==> src/rtl/serial_pkg.sv <==
// serial_pkg: shared constants and helpers for the serial receive path.
package serial_pkg;

    localparam int DEFAULT_WIDTH   = 8;
    localparam int LSB_FIRST_ORDER = 0;
    localparam int MSB_FIRST_ORDER = 1;

    function automatic int clog2(input int n);
        int r;
        r = 0;
        while ((1 << r) < n) r++;
        return r;
    endfunction

endpackage

==> src/rtl/serial_shift_core.sv <==
// serial_shift_core: WIDTH-bit shift register, direction set by MSB_FIRST.
module serial_shift_core
    import serial_pkg::*;
#(
    parameter int WIDTH     = DEFAULT_WIDTH,
    parameter int MSB_FIRST = MSB_FIRST_ORDER
) (
    input  logic             inv_serclk,
    input  logic             reset,
    input  logic             shift_en,
    input  logic             ser_in,
    output logic [WIDTH-1:0] shift_q,
    output logic [WIDTH-1:0] shift_d
);

    // shift_d is the value the register takes this edge, so the top can latch a word including the current bit
    always_comb
        shift_d = !shift_en ? shift_q :
                  (MSB_FIRST == MSB_FIRST_ORDER) ? {shift_q[WIDTH-2:0], ser_in} :
                                                    {ser_in, shift_q[WIDTH-1:1]};

    always_ff @(posedge inv_serclk or posedge reset)
        if (reset) shift_q <= '0;
        else       shift_q <= shift_d;

endmodule

==> src/rtl/serial_word_rx.sv <==
// serial_word_rx: serial-to-parallel word receiver with valid/ack handshake and overrun flag.
// Define SERIAL_WORD_RX_PARITY_EN to append a trailing even-parity bit to every frame.
module serial_word_rx
    import serial_pkg::*;
#(
    parameter int WIDTH     = DEFAULT_WIDTH,
    parameter int MSB_FIRST = MSB_FIRST_ORDER
) (
    input  logic             inv_serclk,
    input  logic             reset,
    input  logic             ser_in,
    input  logic             enable,
    input  logic             sync,
    input  logic             rd_ack,
    output logic [WIDTH-1:0] shift_q,
    output logic [WIDTH-1:0] data,
    output logic             word_valid,
    output logic             overrun,
    output logic             parity_err
);

`ifdef SERIAL_WORD_RX_PARITY_EN
    localparam int L = WIDTH + 1;
`else
    localparam int L = WIDTH;
`endif
    localparam int CW = clog2(L + 1);

    logic [CW-1:0]    count, count_eff;
    logic [WIDTH-1:0] shift_d;
    logic             shift_en, done;

    // sync restarts framing before the current bit is counted
    always_comb begin
        count_eff = sync ? '0 : count;
        shift_en  = enable && (count_eff < CW'(WIDTH));
        done      = enable && (count_eff == CW'(L - 1));
    end

    serial_shift_core #(
        .WIDTH     (WIDTH),
        .MSB_FIRST (MSB_FIRST)
    ) u_core (
        .inv_serclk (inv_serclk),
        .reset      (reset),
        .shift_en   (shift_en),
        .ser_in     (ser_in),
        .shift_q    (shift_q),
        .shift_d    (shift_d)
    );

    always_ff @(posedge inv_serclk or posedge reset)
        if (reset) begin
            count      <= '0;
            data       <= '0;
            word_valid <= 1'b0;
            overrun    <= 1'b0;
        end else begin
            count      <= done ? '0 : count_eff + CW'(enable);
            if (done) data <= shift_d;
            word_valid <= done | (word_valid & ~rd_ack);
            overrun    <= overrun | (done & word_valid & ~rd_ack);
        end

`ifdef SERIAL_WORD_RX_PARITY_EN
    // the parity bit itself is never shifted in, so shift_q holds exactly the data bits here
    always_ff @(posedge inv_serclk or posedge reset)
        if (reset)     parity_err <= 1'b0;
        else if (done) parity_err <= (^shift_q) ^ ser_in;
`else
    assign parity_err = 1'b0;
`endif

endmodule

==> config.mk <==
export PLATFORM = asap7
export DESIGN_NAME = serial_word_rx
export DESIGN_NICKNAME = d
export VERILOG_FILES = /design/src/rtl/serial_pkg.sv /design/src/rtl/serial_shift_core.sv /design/src/rtl/serial_word_rx.sv
export SDC_FILE = /design/constraint.sdc
export NUM_CORES = 1
export LEC_CHECK = 0
export ABC_AREA = 1
export CAP_MARGIN = 20
export CORE_MARGIN = 2
export CORE_UTILIZATION = 40
export CORNER = TC
export DETAILED_ROUTE_END_ITERATION = 10
export DONT_BUFFER_PORTS = 1
export GPL_TIMING_DRIVEN = 0
export PLACE_DENSITY_LB_ADDON = 0.3
export RECOVER_POWER = 100
export SLEW_MARGIN = 15
export SYNTH_ARGS = -nofsm -noshare
export SYNTH_HDL_FRONTEND = slang
export SYNTH_SLANG_ARGS = --single-unit
==> constraint.sdc <==
# times in ps, capacitances in fF
create_clock -name inv_serclk -period 229 [get_ports inv_serclk]
set_clock_uncertainty 5 [all_clocks]
set_input_delay 22.9 -clock inv_serclk [delete_from_list [all_inputs] [get_ports inv_serclk]]
set_output_delay 22.9 -clock inv_serclk [all_outputs]
set_load 2 [all_outputs]
== After elaboration in Yosys (flattened, before gate mapping) ==
Cells that the tools add are included.
Widths: inputs -> output; s select.
Word-level totals
  register bits after elaboration: 22
  input bits: 6
  output and inout port bits: 19
  word-level logic and storage cells: 19
Cells by class
  add/sub/neg operators: 1
  $lt $le $gt $ge: 1
  eq/ne operators: 1
  multiplexer cells: 3
  bitwise operators: 6
  reduce and logical (&&, ||, !) cells: 2
Operators by type and width (count)
  $mux 4: 2
  $mux 8: 1
  $add 4x1->4: 1
  $eq 4x3->1 const B: 1
  $lt 4x4->1 const B: 1
  $and 1x1->1: 3
  $logic_and 1x1->1: 2
  $or 1x1->1: 2
  $not 1->1: 1

== Depth between registers and ports, before layout ==
Gate-level depths: netlist of the first run.
  depth in word-level cells: 6
  mapped depth: 7
  mapped depth without buffers: 6

== Hierarchy ==
From an unflattened synthesis of the first run, not the netlist that was laid out.
Second synthesis, totals
  cell total of the unflattened synthesis: 119
  area total of the unflattened synthesis: 18.764 µm²
Modules (own cells, without submodules)
  serial_word_rx: instances 1, cells each 76, area each 11.854 µm², sequential area each 5.307 µm²
  serial_shift_core: instances 1, cells each 43, area each 6.911 µm², sequential area each 3.033 µm²

== Worst setup path before layout of the first run ==
OpenSTA, ideal clock, no wires.
  path kind: register to register
  start: register count[3]
  end: register data[3]
  library setup time: 21.8 ps
  arrival time: 196.8 ps
  required time: 202.2 ps
  path slack: 5.4 ps
  stages on the path, launching flop included: 7
  buffers on the path: 1
  clock period less this slack: 223.6 ps
  cell sequence: DFFASRHQNx1 OAI21x1 BUFx6f NAND2x2 OAI21x1 NAND2x2 NAND2x2
Between the ends
  word-level cells in the longest chain between the ends: 4
  elaborated cells between the ends (all ways): 6
  those cells by class: order compare: 1; eq/ne: 1; mux: 2; reduce/logical: 2
RTL lines
  from (decl): RTL line serial_word_rx.sv:29  | logic [CW-1:0] count, count_eff;
  from (signal assigned): RTL line serial_word_rx.sv:59  | count <= done ? '0 : count_eff + CW'(enable);
  $mux 4: RTL line serial_word_rx.sv:35  | count_eff = sync ? '0 : count;
  $lt 4x4->1: RTL line serial_word_rx.sv:36  | shift_en = enable && (count_eff < CW'(WIDTH));
  $logic_and 1x1->1: RTL line serial_word_rx.sv:36
  $mux 8: RTL line serial_shift_core.sv:18  | shift_d = !shift_en ? shift_q :
  via shift_d[3]: RTL line serial_word_rx.sv:30  | logic [WIDTH-1:0] shift_d;
  to (signal assigned): RTL line serial_word_rx.sv:60  | if (done) data <= shift_d;
  to (decl): RTL line serial_word_rx.sv:16  | output logic [WIDTH-1:0] data,
The timed path passes the listed nets, and every way through them passes these cells.
A chain may end at the register's enable or synchronous reset.

== Final worst setup path of the first run ==
  start: register count[0]
  end: register data[7]
Between the ends
  word-level cells in the longest chain between the ends: 4
  elaborated cells between the ends (all ways): 6
  those cells by class: order compare: 1; eq/ne: 1; mux: 2; reduce/logical: 2
RTL lines (RTL line)
  $mux 4 *: serial_word_rx.sv:35
  $lt 4x4->1: serial_word_rx.sv:36
  $logic_and 1x1->1: serial_word_rx.sv:36
  $mux 8: serial_shift_core.sv:18
Mark *: on every way between the ends. The rest lies on a longest branch, timed or not.

==> results of run 1 <==
==> through the flow <==
stage          instances  hold WS [ps]  util [%]
2_1_floorplan        129          24.8         -
3_3_place_gp         175          25.9      47.5
3_5_place_dp         175          26.4      47.5
4_1_cts              189          2.78      50.3
5_1_grt              189          1.25      50.1
6_report             189          4.42      50.1
==> how the worst max path moves through the flow <==
stage / end / cells past startpoint / from / slack, ps
2_1_floorplan: data[3]$_DFFE_PP0P_ / 6 / count[3]$_DFF_PP0_ / 5
3_3_place_gp: data[3]$_DFFE_PP0P_ / 6 / count[3]$_DFF_PP0_ / -9
3_5_place_dp: data[3]$_DFFE_PP0P_ / 6 / count[3]$_DFF_PP0_ / -12
4_1_cts: data[7]$_DFFE_PP0P_ / 6 / count[0]$_DFF_PP0_ / 8
5_1_grt: data[7]$_DFFE_PP0P_ / 6 / count[0]$_DFF_PP0_ / 0.3
6_report: data[7]$_DFFE_PP0P_ / 6 / count[0]$_DFF_PP0_ / 6
==> state kept, by name (all words and copies together), names as in the netlist <==
signal,count
data,8
u_core.shift_q,8
count,4
overrun,1
word_valid,1
==> final cells by class <==
type | instances | area (µm²)
Fill cell | 220 | 19.6
Sequential cell | 22 | 8.34
Multi-Input combinational cell | 58 | 6.56
Tap cell | 46 | 1.34
Inverter | 23 | 1.02
Tie cell | 23 | 1.01
Timing Repair Buffer | 10 | 0.729
Buffer | 3 | 0.365
Clock buffer | 3 | 0.219
Clock inverter | 1 | 0.0729
==> metal layers <==
| metal | vias up | GRT usage (%) | share of wire [%] |
|---|---|---|---|
| M1 | 361 | - | - |
| M2 | 524 | 6.82 | 35 |
| M3 | 45 | 6.89 | 50 |
| M4 | 17 | 1.72 | 11 |
| M5 | 0 | 1.06 | 3.8 |
| M6 | 0 | 0 | 0 |
| M7 | - | 0 | 0 |
==> what timing repair did <==
action	CTS	global route
resized for setup	1	0
pin swaps	1	1
setup endpoints to repair	6	2
setup buffers	1	0
hold buffers	9	0
endpoints found under the hold margin	36	0
==> where the power goes <==
group	total (mW)	internal, mW	switching (mW)
logic	0.0436	0.0135	0.0302
registers	0.0925	0.0860	0.00651
clock network	0.0512	0.0155	0.0357
total	0.187	0.115	0.0724
==> worst max-delay path, cell delays in order (launching register included) <==
cell         delay [ps]
DFFASRHQNx1          64
NOR2x1               23
NAND2x2              25
INVx1                18
NAND2x2              31
OAI21x1              20
NAND2x2              15
==> kinds of logic (layout without fill, tap and decap cells) <==
family,Yosys count,count (layout),share of synthesized area [%]
simple gates,37,37,24.3
buf+inv,26,40,8.46
flops,22,22,50.9
compound gates,18,18,12.8
xor+xnor,3,3,2.94
other cells,2,23,0.534
==> layout by cell type, fill, tap and decap left out, drive strengths merged <==
cell type	instances
NAND2	28
INV	24
DFFASRHQN	22
TIEHI	22
OAI21	18
BUF	16
NOR2	5
XOR2	2
NOR3	2
XNOR2	1
AND2	1
OR2	1
TIELO	1
==> metrics, run 1 <==
outcome finished clean; Die Width between 10 and 15 µm; via count 947; Slew Viols, Final 0; gr ovfl total 0; clock insertion delay at the later pin of the skew report 49 ps; final worst path period share 97.4%; leakage power 11.8 nW; GRT Util Overall under 10%; syn_area_per_cell 0.152 µm²; Most used DFF post-synth DFFASRHQNx1; final layout net count 150; Avg WL per Cell 1.52 µm; largest net degree at the start of global routing 23; Placed Area 18.6 µm²; data required time at the worst endpoint roughly 260 ps; Synth area leaders DFFASRHQNx1 (51%), OAI21x1 (13%), NAND2x1 (11%), NAND2x2 (6.2%), INVx1 (5.9%); CP endpoint kind register; vias per cell 5.01; Peak VDD IR between 2 and 2.5 mV; die outline height 10.4 µm; Fin. Hold Viols 0; register bit total from synthesis 22; critical path class reg2reg; dpl ws -12.2 ps; DRT iter0 DRCs 13; top cell type's share of synthesized area 50.9%; worst slew pin tran 187 ps; DRC viols 0; Routed WL about 290 µm; CTS sink cnt 22; Setup TNS Final 0 ps; reg2reg end data[7]$_DFFE_PP0P_; RePlAce Congestion 0.488; M4 wire len 31 µm; Worst Reg-to-Reg Cells 6; P&R area growth vs syn 20.0%; CTS tree built; CP Max Fanout 9; Ports 25; Die Footprint roughly 110 µm²; share of cells above drive strength 1 22.4%; final worst slack 6.00 ps; CTS root buf BUFx2; num rows 23; Hold WC Path Type in2reg; most instantiated cells after synthesis DFFASRHQNx1 (22), INVx1 (22), NAND2x1 (21); Initial Util 41.7%; post-synth top area cell DFFASRHQNx1; Clock transition at path regs roughly 39 ps; Initial DRT Pass Iterations 2; final setup fails 0; CP startpoint kind register; post-detail-place hpwl between 200 and 250 µm; reg2reg setup slack 6 ps; number of diodes 0; Hold Crit Depth 4; hold endpoint word_valid$_DFF_PP0_; Max Root-Sink Buffers 2; first-pass GRT wire length ~470 µm; worst reg2reg startpoint count[0]$_DFF_PP0_; Max Cap Viol 0; cts bufs inserted 3; number of routed nets with antenna violations 0; M2 wire length 100 µm; Worst Path Arrival 250 ps; Syn. warnings 1; Max-slew headroom about two fifths; htree depth 1; M3 routed WL 143 µm; vias in the first global route 920; quantity of I/O buffers inserted on ports 0; PwrDens 9530 nW/µm²; Final Instance Area approximately 20 µm²; total power 187 µW; synth unique cells 18; Worst Min Path Start rd_ack; Synth Instances 108; max frequency around 4500 MHz; CORE AREA 39.2 µm²; Tmin final 223 ps; Mapped Area 16.4 µm²; sequential share of the synthesized area 50.9%; RSZ-0062 raised after global routing false; ys async rst share 100%
Power figures use the tool's default switching activity.
==> inputs of run 2 (changes only) <==
ABC_AREA = unset   (was 1)
==> run 2 against run 1 <==
Compared with the run above: critical endpoint is now u_core.shift_q[7]$_DFF_PP0_; die area down 1.1%; sequential power up 25%; non-clock buffer count rose by 5; critical path depth shrank 1; synthesized area fell by 1.8%; clock power is 10% lower; sequential cell count did not move; largest cell class unchanged; cell count decreased by 3.2%; hold slack got worse by 0.55 ps; via count up 7.6%; maximum frequency rose by 5.5%.
==> metrics, run 2 <==
outcome finished clean; max frequency 4730 MHz (+5.5%); Synth area leaders DFFASRHQNx1 (52%), OAI22x1 (6.3%), INVx1 (6.3%), OR5x1 (5.8%), OA21x2 (5.1%); critical path class reg2reg; top cell type's share of synthesized area 51.9% (+0.92 points); vias per cell 5.57 (+11%); GRT Util Overall 3.38% (-0.013 points); CP endpoint kind register; via count 1019 (+7.6%); Tmin final 211 ps (-11.6 ps); Register Area 8.34 µm² (unchanged); GRT M4 Usage 1.78% (+0.059 points); Synth Instances 105 (-2.8%); leakage power 12.8 nW (+8.2%); final setup fails 0 (unchanged); internal power 140 µW (+22%); post-CTS sizing 0 (-1); P&R area growth vs syn 19.6%; CTS sink cnt 22 (unchanged); crit-path max cell delay 79 ps (+15 ps); register bit total from synthesis 22 (unchanged); Slew Viols, Final 0 (unchanged); Post-CTS Setup Repair Bufs 0 (-1); total power 213 µW (+14%); biggest regs data (8), u_core.shift_q (8), count (4); DRC viols 0 (unchanged); Top cell by count, worst path OA21x2; Avg WL per Cell 1.60 µm (+5.4%); largest net degree at the start of global routing 23 (unchanged); Hold WC Path Type in2reg; M3 usage 5.82% (-1.1 points); most common cell in the netlist INVx1; final worst path period share 92.3% (-5.1 points); sequential share of the synthesized area 51.9% (+0.92 points); Flop pwr share 54.3% (+4.9 points); fill cell count 205 (-6.8%); CORE AREA 37.2 µm² (-5.2%); Mapped Area 16.1 µm² (-1.8%); synth unique cells 24 (+6); num rows 22 (-4.3%); Initial Util 43.2% (+1.5 points); cts bufs inserted 3 (unchanged); Peak VDD IR 2.81 mV (+14%); quantity of I/O buffers inserted on ports 0 (unchanged); CTS tree built; critical path's slowest cell DFFASRHQNx1; htree depth 1 (unchanged); Max-slew headroom 42.0% (+0.54 points); Initial DRT Pass Iterations 3 (+1); CTS root buf BUFx2; Die Footprint 107 µm² (-1.1%); GRT busiest layer M2; Post-CTS Hold Buffers 10 (+1); RSZ-0062 raised after global routing false; final layout net count 147 (-2.0%); most common cell after layout, fill and taps aside INVx1; Max Cap Viol 0 (unchanged); number of routed nets with antenna violations 0 (unchanged); worst slew pin tran 186 ps (-1.72 ps); post-synth top area cell DFFASRHQNx1; Max Root-Sink Buffers 2 (unchanged); Routed WL 293 µm (+2.1%); CP startpoint kind register; PwrDens 11100 nW/µm² (+16%); multi-input logic area 5.51 µm² (-16%); DRT iter0 DRCs 58 (+45); Ports 25 (unchanged); Worst Path Arrival 238 ps (-12 ps); number of diodes 0 (unchanged); Clock Power Share 21.6% (-5.7 points); Fin. Hold Viols 0 (unchanged); syn_area_per_cell 0.153 µm² (+1.0%); ys async rst share 100% (unchanged); CP Cell Sequence OA21x2, BUFx6f, BUFx12f, NAND2x1, OA21x2; Syn. warnings 1 (unchanged); CP Max Fanout 10 (+1); clock insertion delay at the later pin of the skew report 47 ps (-2 ps); gr ovfl total 0 (unchanged); switching pwr 73.3 µW (+1.2%); die outline height 10.3 µm (-0.55%); Clock transition at path regs 35 ps (-4 ps); Most used DFF post-synth DFFASRHQNx1; data required time at the worst endpoint 256 ps (about the same); Net Sw Frac 34.4% (-4.3 points); post-detail-place hpwl 225 µm (unchanged); most instantiated cells after synthesis INVx1 (23), DFFASRHQNx1 (22), NAND2x1 (9); Setup TNS Final 0 ps (unchanged); Die Width 10.3 µm (-0.55%); commonest cells after routing, fill and taps aside INVx1 (23), DFFASRHQNx1 (22), TIEHIx1 (22); first-pass GRT wire length 466 µm (-1.7%); share of cells above drive strength 1 27.3% (+5.0 points); vias in the first global route 913 (-0.76%); GR Util M2 7.59% (+0.77 points); Comb pwr share 24.1% (+0.8 points); RePlAce Congestion 0.507 (+3.8%)
==> run 2: cell types whose count changed after synthesis, sizes merged, moves of 3 or more <==
cell | previous run | this run
NAND2 | 28 | 9
OAI21 | 18 | 1
OA21 | 0 | 8
OR5 | 0 | 8
OAI22 | 0 | 7
BUF | 3 | 8
AND3 | 0 | 3
==> run 2: layer usage <==
layer	up-vias	wire, µm
M2	569	121
M4	14	30
M6	0	0
M5	0	14
M1	387	-
M7	-	0
M3	49	127
==> run 2: per-stage QoR <==
stage / std cells / area (µm²) / setup WS, ps / hold WS (ps) / utilization, %
after floorplan: 126 / 17.0 / 33.0 / 24.6 / -
after global placement: 170 / 18.3 / 26.4 / 25.1 / 49.1
after detailed placement: 170 / 18.3 / 25.8 / 25.4 / 49.1
after CTS: 183 / 19.2 / 18.3 / 2.57 / 51.7
after global routing: 183 / 19.2 / 13.1 / 0.666 / 51.7
final: 183 / 19.2 / 17.6 / 3.86 / 51.7
==> run 2: area by class of cell <==
| type | instances | share of cell area, % |
|---|---|---|
| Sequential cell | 22 | 43.4 |
| Multi-Input combinational cell | 48 | 28.7 |
| Tap cell | 44 | 6.67 |
| Inverter | 25 | 5.99 |
| Tie cell | 23 | 5.23 |
| Buffer | 8 | 5.16 |
| Timing Repair Buffer | 10 | 3.79 |
| Clock buffer | 3 | 1.14 |
==> run 2: critical path: cells and delay by family, from the launching register on <==
kind,cells,cell delay (ps)
AO/OA/AOI/OAI,2,56
buffers and inverters,2,43
flip-flops,1,79
AND/OR/NAND/NOR,1,10
==> run 2: worst paths after layout <==
kind | cells after the start | to | slack (ps) | from
hold / removal | 3 | count[0]$_DFF_PP0_ | 4 | sync
setup reg to reg | 5 | u_core.shift_q[7]$_DFF_PP0_ | 18 | count[3]$_DFF_PP0_
max in group asynchronous | 2 | count[3]$_DFF_PP0_ | 175 | reset
setup / recovery | 5 | u_core.shift_q[7]$_DFF_PP0_ | 18 | count[3]$_DFF_PP0_
hold reg to reg | 1 | data[2]$_DFFE_PP0P_ | 51 | data[2]$_DFFE_PP0P_
min in group asynchronous | 2 | u_core.shift_q[5]$_DFF_PP0_ | 12 | reset
==> run 2: cell families (layout without fill, tap and decap cells) <==
kind of cell | after synthesis | in the layout | share of synthesized area [%]
xor gates and xnor gates | 1 | 1 | 0.997
AOI/OAI and AO/OA | 20 | 20 | 15.7
buffers and inverters | 33 | 46 | 13.3
and+or+nand+nor | 27 | 27 | 17.6
DFF | 22 | 22 | 51.9
other | 2 | 23 | 0.544
==> run 2: power by group through the flow <==
| stage | sequential (mW) | combinational (mW) | clock (mW) |
|---|---|---|---|
| 2_1_floorplan | 0.117 | 0.0440 | 0 |
| 3_3_place_gp | 0.119 | 0.0479 | 0 |
| 3_5_place_dp | 0.119 | 0.0484 | 0 |
| 4_1_cts | 0.116 | 0.0521 | 0.0473 |
| 5_1_grt | 0.117 | 0.0549 | 0.0510 |
| 6_report | 0.116 | 0.0515 | 0.0460 |
